$ cat config.mk
export PLATFORM = ihp-sg13g2
export DESIGN_NAME = proc_chain_scheduler
export DESIGN_NICKNAME = d
export VERILOG_FILES = /design/src/rtl/proc_chain_scheduler_pkg.sv /design/src/rtl/proc_chain_scheduler_tag_fifo.sv /design/src/rtl/proc_chain_scheduler.sv
export SDC_FILE = /design/constraint.sdc
export NUM_CORES = 1
export LEC_CHECK = 0
export CAP_MARGIN = 0
export CORE_ASPECT_RATIO = 0.7
export CORE_MARGIN = 20
export CORE_UTILIZATION = 58
export CTS_BUF_LIST = sg13g2_buf_8
export DETAILED_ROUTE_END_ITERATION = 16
export DONT_BUFFER_PORTS = 1
export GPL_TIMING_DRIVEN = 0
export HOLD_SLACK_MARGIN = 0.02
export PLACE_DENSITY = 0.85
export SLEW_MARGIN = 15
export SYNTH_ARGS = -nofsm -noshare
export SYNTH_HDL_FRONTEND = slang
export SYNTH_HIERARCHICAL = 1
export SYNTH_SLANG_ARGS = --single-unit
$ cat constraint.sdc
create_clock -name clk -period 1.2 [get_ports clk]
set_input_delay 0.24 -clock clk [delete_from_list [all_inputs] [get_ports clk]]
set_output_delay 0.24 -clock clk [all_outputs]
set_load 0.01 [all_outputs]
$ cat src/rtl/proc_chain_scheduler_pkg.sv
// Shared types and defaults for the processA -> processB -> processC chain scheduler.
// Holds the stage FSM encoding and the small helpers used by the top and its tag queues.
package proc_chain_scheduler_pkg;

  localparam int unsigned BxWDefault     = 2;
  localparam int unsigned AbPagesDefault = 2;
  localparam int unsigned AcPagesDefault = 4;
  localparam int unsigned BcPagesDefault = 2;

  typedef enum logic [0:0] {
    StIdle = 1'b0,
    StRun  = 1'b1
  } stage_state_e;

  // Pointer width for a page count; a single page still needs one bit of port.
  function automatic int unsigned ptr_w(input int unsigned pages);
    return (pages > 1) ? $clog2(pages) : 1;
  endfunction

  // Common IDLE/RUN behaviour of every HLS stage handshake.
  function automatic stage_state_e stage_next(input stage_state_e st, input logic launch,
                                              input logic done);
    stage_state_e nxt;
    nxt = st;
    case (st)
      StIdle:  nxt = launch ? StRun : StIdle;
      StRun:   nxt = done ? StIdle : StRun;
      default: nxt = StIdle;
    endcase
    return nxt;
  endfunction

endpackage

$ cat src/rtl/proc_chain_scheduler_tag_fifo.sv
// BX tag queue: power-of-two depth, simultaneous push/pop allowed, head visible combinationally.
// Storage is reset so the head reads 0 while the queue is empty after reset.
module proc_chain_scheduler_tag_fifo
  import proc_chain_scheduler_pkg::*;
#(
  parameter int unsigned Depth = 2,
  parameter int unsigned Width = 2,
  localparam int unsigned PtrW = ptr_w(Depth),
  localparam int unsigned CntW = $clog2(Depth + 1)
) (
  input  logic             clk_i,
  input  logic             rst_i,
  input  logic             push_i,
  input  logic [Width-1:0] data_i,
  input  logic             pop_i,
  output logic [Width-1:0] head_o,
  output logic [CntW-1:0]  count_o
);

  logic [Width-1:0] mem_q [Depth];
  logic [Width-1:0] mem_d [Depth];
  logic [PtrW-1:0]  wptr_q, wptr_d;
  logic [PtrW-1:0]  rptr_q, rptr_d;
  logic [CntW-1:0]  count_q, count_d;
  logic             wr_en, rd_en;

  always_comb begin
    rd_en   = pop_i && (count_q != '0);
    // A full queue still accepts a push when the head leaves on the same edge.
    wr_en   = push_i && ((count_q != CntW'(Depth)) || rd_en);
    mem_d   = mem_q;
    wptr_d  = wptr_q;
    rptr_d  = rptr_q;
    count_d = count_q;
    if (wr_en) begin
      mem_d[wptr_q] = data_i;
      wptr_d        = wptr_q + PtrW'(1);
    end
    if (rd_en) begin
      rptr_d = rptr_q + PtrW'(1);
    end
    case ({wr_en, rd_en})
      2'b10:   count_d = count_q + CntW'(1);
      2'b01:   count_d = count_q - CntW'(1);
      default: count_d = count_q;
    endcase
  end

  always_ff @(posedge clk_i or posedge rst_i) begin
    if (rst_i) begin
      for (int i = 0; i < int'(Depth); i++) begin
        mem_q[i] <= '0;
      end
      wptr_q  <= '0;
      rptr_q  <= '0;
      count_q <= '0;
    end else begin
      mem_q   <= mem_d;
      wptr_q  <= wptr_d;
      rptr_q  <= rptr_d;
      count_q <= count_d;
    end
  end

  assign head_o  = mem_q[rptr_q];
  assign count_o = count_q;

endmodule

$ cat src/rtl/proc_chain_scheduler.sv
// Sequences processA/B/C via ap_start/ap_done and owns the AB/AC/BC ping-pong page pointers.
// BX tags travel through per-buffer queues so several events can be in flight at once.
module proc_chain_scheduler
  import proc_chain_scheduler_pkg::*;
#(
  parameter int unsigned BX_W     = BxWDefault,
  parameter int unsigned AB_PAGES = AbPagesDefault,
  parameter int unsigned AC_PAGES = AcPagesDefault,
  parameter int unsigned BC_PAGES = BcPagesDefault,
  localparam int unsigned AbPw = ptr_w(AB_PAGES),
  localparam int unsigned AcPw = ptr_w(AC_PAGES),
  localparam int unsigned BcPw = ptr_w(BC_PAGES),
  localparam int unsigned AbCw = $clog2(AB_PAGES + 1),
  localparam int unsigned AcCw = $clog2(AC_PAGES + 1),
  localparam int unsigned BcCw = $clog2(BC_PAGES + 1)
) (
  input  logic            clk,
  input  logic            reset,
  input  logic            evt_valid,
  input  logic [BX_W-1:0] evt_bx,
  output logic            evt_ready,
  output logic            a_start,
  output logic            b_start,
  output logic            c_start,
  input  logic            a_done,
  input  logic            b_done,
  input  logic            c_done,
  output logic [BX_W-1:0] a_bx,
  output logic [BX_W-1:0] b_bx,
  output logic [BX_W-1:0] c_bx,
  output logic [AbPw-1:0] ab_wpage,
  output logic [AbPw-1:0] ab_rpage,
  output logic [AcPw-1:0] ac_wpage,
  output logic [AcPw-1:0] ac_rpage,
  output logic [BcPw-1:0] bc_wpage,
  output logic [BcPw-1:0] bc_rpage,
  output logic            out_valid,
  output logic [BX_W-1:0] out_bx,
  output logic            busy,
  output logic            drop_err
);

  stage_state_e a_st_q, a_st_d;
  stage_state_e b_st_q, b_st_d;
  stage_state_e c_st_q, c_st_d;

  logic [BX_W-1:0] a_bx_q, a_bx_d;
  logic [AbPw-1:0] ab_wpage_q, ab_wpage_d, ab_rpage_q, ab_rpage_d;
  logic [AcPw-1:0] ac_wpage_q, ac_wpage_d, ac_rpage_q, ac_rpage_d;
  logic [BcPw-1:0] bc_wpage_q, bc_wpage_d, bc_rpage_q, bc_rpage_d;
  logic            out_valid_q, out_valid_d;
  logic [BX_W-1:0] out_bx_q, out_bx_d;
  logic            drop_err_q, drop_err_d;

  logic            a_run, b_run, c_run;
  logic            a_fin, b_fin, c_fin;
  logic            evt_acc, b_launch, c_launch;
  logic [AbCw-1:0] occ_ab;
  logic [AcCw-1:0] occ_ac;
  logic [BcCw-1:0] occ_bc;
  logic [BX_W-1:0] qab_head, qac_head, qbc_head;

  // Occupancy of each buffer is exactly the number of tags waiting in its queue.
  proc_chain_scheduler_tag_fifo #(
    .Depth (AB_PAGES),
    .Width (BX_W)
  ) u_q_ab (
    .clk_i   (clk),
    .rst_i   (reset),
    .push_i  (a_fin),
    .data_i  (a_bx_q),
    .pop_i   (b_fin),
    .head_o  (qab_head),
    .count_o (occ_ab)
  );

  proc_chain_scheduler_tag_fifo #(
    .Depth (AC_PAGES),
    .Width (BX_W)
  ) u_q_ac (
    .clk_i   (clk),
    .rst_i   (reset),
    .push_i  (a_fin),
    .data_i  (a_bx_q),
    .pop_i   (c_fin),
    .head_o  (qac_head),
    .count_o (occ_ac)
  );

  proc_chain_scheduler_tag_fifo #(
    .Depth (BC_PAGES),
    .Width (BX_W)
  ) u_q_bc (
    .clk_i   (clk),
    .rst_i   (reset),
    .push_i  (b_fin),
    .data_i  (qab_head),
    .pop_i   (c_fin),
    .head_o  (qbc_head),
    .count_o (occ_bc)
  );

  // Launch decisions use registered occupancy, so a completion frees space one cycle later.
  always_comb begin
    a_run     = (a_st_q == StRun);
    b_run     = (b_st_q == StRun);
    c_run     = (c_st_q == StRun);
    a_fin     = a_run && a_done;
    b_fin     = b_run && b_done;
    c_fin     = c_run && c_done;
    evt_ready = !a_run && (occ_ab < AbCw'(AB_PAGES)) && (occ_ac < AcCw'(AC_PAGES));
    evt_acc   = evt_valid && evt_ready;
    b_launch  = !b_run && (occ_ab != '0) && (occ_bc < BcCw'(BC_PAGES));
    c_launch  = !c_run && (occ_bc != '0) && (occ_ac != '0);
  end

  always_comb begin
    a_st_d      = stage_next(a_st_q, evt_acc, a_done);
    b_st_d      = stage_next(b_st_q, b_launch, b_done);
    c_st_d      = stage_next(c_st_q, c_launch, c_done);
    a_bx_d      = evt_acc ? evt_bx : a_bx_q;
    ab_wpage_d  = ab_wpage_q + AbPw'(a_fin);
    ac_wpage_d  = ac_wpage_q + AcPw'(a_fin);
    ab_rpage_d  = ab_rpage_q + AbPw'(b_fin);
    bc_wpage_d  = bc_wpage_q + BcPw'(b_fin);
    bc_rpage_d  = bc_rpage_q + BcPw'(c_fin);
    ac_rpage_d  = ac_rpage_q + AcPw'(c_fin);
    out_valid_d = c_fin;
    out_bx_d    = c_fin ? qbc_head : out_bx_q;
    drop_err_d  = drop_err_q || (evt_valid && !evt_ready);
  end

  always_ff @(posedge clk or posedge reset) begin
    if (reset) begin
      a_st_q      <= StIdle;
      b_st_q      <= StIdle;
      c_st_q      <= StIdle;
      a_bx_q      <= '0;
      ab_wpage_q  <= '0;
      ab_rpage_q  <= '0;
      ac_wpage_q  <= '0;
      ac_rpage_q  <= '0;
      bc_wpage_q  <= '0;
      bc_rpage_q  <= '0;
      out_valid_q <= 1'b0;
      out_bx_q    <= '0;
      drop_err_q  <= 1'b0;
    end else begin
      a_st_q      <= a_st_d;
      b_st_q      <= b_st_d;
      c_st_q      <= c_st_d;
      a_bx_q      <= a_bx_d;
      ab_wpage_q  <= ab_wpage_d;
      ab_rpage_q  <= ab_rpage_d;
      ac_wpage_q  <= ac_wpage_d;
      ac_rpage_q  <= ac_rpage_d;
      bc_wpage_q  <= bc_wpage_d;
      bc_rpage_q  <= bc_rpage_d;
      out_valid_q <= out_valid_d;
      out_bx_q    <= out_bx_d;
      drop_err_q  <= drop_err_d;
    end
  end

  // In-order flow through B keeps the AC and BC queue heads describing the same event.
  ac_order_a : assert property (@(posedge clk) disable iff (reset) c_fin |-> qac_head == qbc_head);

  assign a_start   = a_run;
  assign b_start   = b_run;
  assign c_start   = c_run;
  assign a_bx      = a_bx_q;
  assign b_bx      = qab_head;
  assign c_bx      = qbc_head;
  assign ab_wpage  = ab_wpage_q;
  assign ab_rpage  = ab_rpage_q;
  assign ac_wpage  = ac_wpage_q;
  assign ac_rpage  = ac_rpage_q;
  assign bc_wpage  = bc_wpage_q;
  assign bc_rpage  = bc_rpage_q;
  assign out_valid = out_valid_q;
  assign out_bx    = out_bx_q;
  assign busy      = a_run || b_run || c_run || (occ_ab != '0) || (occ_ac != '0) || (occ_bc != '0);
  assign drop_err  = drop_err_q;

endmodule

==> results.cfg <==
[status]
status = finished, final reports clean

[cells_and_area]
layout-drive-gt1-share = 0.1579
multi_input_area_um2 = 1176
fin_nets = 177
syn_to_final_growth_pct = 10.54
num_antenna_cells = 0
nFillCells = 215
final_core_util = 0.6874
seqCellArea_um2 = 1765
final_area_um2 = 3368

[synth]
synth_cells = 150
avgSynthCellArea_um2 = 20.31
syn_nets = 158
post_synth_instance_area_um2 = 3046
yosys_warnings = 6

[die]
die_y_um = 100.6
core-area_um2 = 4899
io_pins = 31
nWellTaps = 0
initial_utilization = 0.6219
rows = 15
die-area_um2 = 12740
fp.dieW_um = 126.6

[global_routing]
overflow = 0
grt_max_degree = 9
grt_pass1_vias = 1126
grt_usage = 0.05824
antenna_found_initial = 0
grt_pass1_wl_mm = 7.660

[sta]
worst_pin_slew_ps = 236.1
slew_headroom = 0.9058
setup_slack_ps = 106.7
rsz0062_at_grt = no
finClkSkew_ps = 1.709
max_freq_mhz = 914.7
setup_violations = 0
post-route-period-util = 0.9111
hold_viol = 0
fin_crit_ps = 1093
drv_fanout = 0
slew_viol_final = 0
whs_ps = 160.5

[setup_path]
cpMaxStageDelayCell = dfrbpq_2
slowest_delay_ps = 240
endpoint_kind = flip-flop
critical_path.cell_chain = nand2_2 > inv_1 > buf_2 > nor2b_1 > o21ai_1 > mux2_1
crit_type = reg -> reg
critPathLaunchType = flip-flop
crit_fanout = 8
cp_data_required_time_ps = 1250
cp_data_arrival_time_ps = 1140

[power]
ir_drop_mv = 7.856
power_mw = 4.778
p_per_area_nw_per_um2 = 1419
p_leak_nw = 118.4

[clocking]
htreeDepth = 3
clock_latency_ps = 170
tritoncts = built
cts.path.max_buffers = 2
cts_root_buf = buf_8
numCtsBuffers = 9
clock_sinks = 36
clkSlewWorstSetupHoldPaths_ps = 30

[place]
gp_congestion = 0.5127
hpwl_mm = 3.806
io_buffers = 0
placed_cell_area_um2 = 3112
place_ws_ps = -70.20

[drt]
routed_wl_mm = 4.895
first_pass_iters = 4
vias_per_cell = 6.655
wire_per_inst_um = 28.63
route.detailed.drc = 0
antenna_left = 0
initialDrtViolationCount = 75
vias = 1138

[worst_hold_path]
min-delay-path-class = in -> reg

[run]
cap_viol_max_count = 0
metal layers:
layer | track usage | routed length [µm] | part of all wire | vias up
Metal1 | - | - | - | 583
Metal2 | 0.1527 | 2560 | 0.52 | 528
Metal3 | 0.08989 | 2227 | 0.45 | 27
Metal4 | 0 | 107 | 0.022 | 0
Metal5 | 0 | 0 | 0 | -
cells in the final DEF, fill, tap and decap left out, types with 2 or more instances in the layout:
| master | count |
|---|---|
| dfrbpq_1 | 35 |
| inv_1 | 18 |
| o21ai_1 | 17 |
| mux2_1 | 16 |
| xnor2_1 | 12 |
| buf_8 | 11 |
| a21oi_1 | 8 |
| nand2b_1 | 6 |
| buf_1 | 6 |
| nand2_2 | 4 |
| nor3_1 | 4 |
| nand2_1 | 3 |
| xor2_1 | 3 |
| and2_1 | 3 |
| nand3_1 | 2 |
| buf_2 | 2 |
| or2_1 | 2 |
| a22oi_1 | 2 |
| and4_2 | 2 |
| nand2b_2 | 2 |
| nor2b_1 | 2 |
| nor2b_2 | 2 |
path summary, 6_finish.rpt:
path                       slack [ps]                 to          start  depth (start not counted)
min in group asynchronous         250  u_q_ac/count_o[0]          reset                          1
min reg2reg                       310      u_q_bc/wptr_q  u_q_bc/wptr_q                          1
min                               160            a_start         a_done                          1
max reg2reg                       110    u_q_ab/mem_q[3]        a_start                          6
max                               110    u_q_ab/mem_q[3]        a_start                          6
max in group asynchronous         380           ab_rpage          reset                          3
flip-flops by register name (all words and copies together), names as in the netlist, 2 cells and up:
signal / count
u_q_ab/count_o: 2
u_q_bc/mem_q: 4
a_bx: 2
u_q_bc/count_o: 2
u_q_ac/count_o: 3
ac_rpage: 2
ac_wpage: 2
out_bx: 2
u_q_ab/mem_q: 4
metrics by stage:
stage,cells,setup TNS [ps]
detailed placement,159,-227.6
finish,171,0
floorplan,150,0
global placement,150,-55.29
CTS,172,0
global route,171,0
critical path: cells and delay by family (launching register included):
kind / cells / cell delay (ps)
DFF: 1 / 240
buffers and inverters: 2 / 250
AOI/OAI and AO/OA: 1 / 100
muxes: 1 / 150
and+or+nand+nor: 2 / 240
repair_timing:
item / CTS / global route
hold buffers: 0 / 0
setup endpoints to repair: 9 / 12
hold endpoints to repair: 0 / 0
pin swaps: 0 / 0
setup buffers: 0 / 0
resized for setup: 3 / 5
report_power, final:
group / internal, mW / switching, mW
Clock: 0.559 / 0.313
Combinational: 0.577 / 0.510
Sequential: 2.42 / 0.401
Total: 3.55 / 1.22
cell type report:
cell class | instances | share of cell area
flip-flops and latches | 36 | 0.5242
multi-input cells | 97 | 0.3491
clock buffers | 9 | 0.06304
inverters | 15 | 0.02478
repair buffers | 8 | 0.01832
plain buffers | 2 | 0.01401
clock inverters | 4 | 0.006466
No activity file was read; power rests on OpenSTA's default activity.
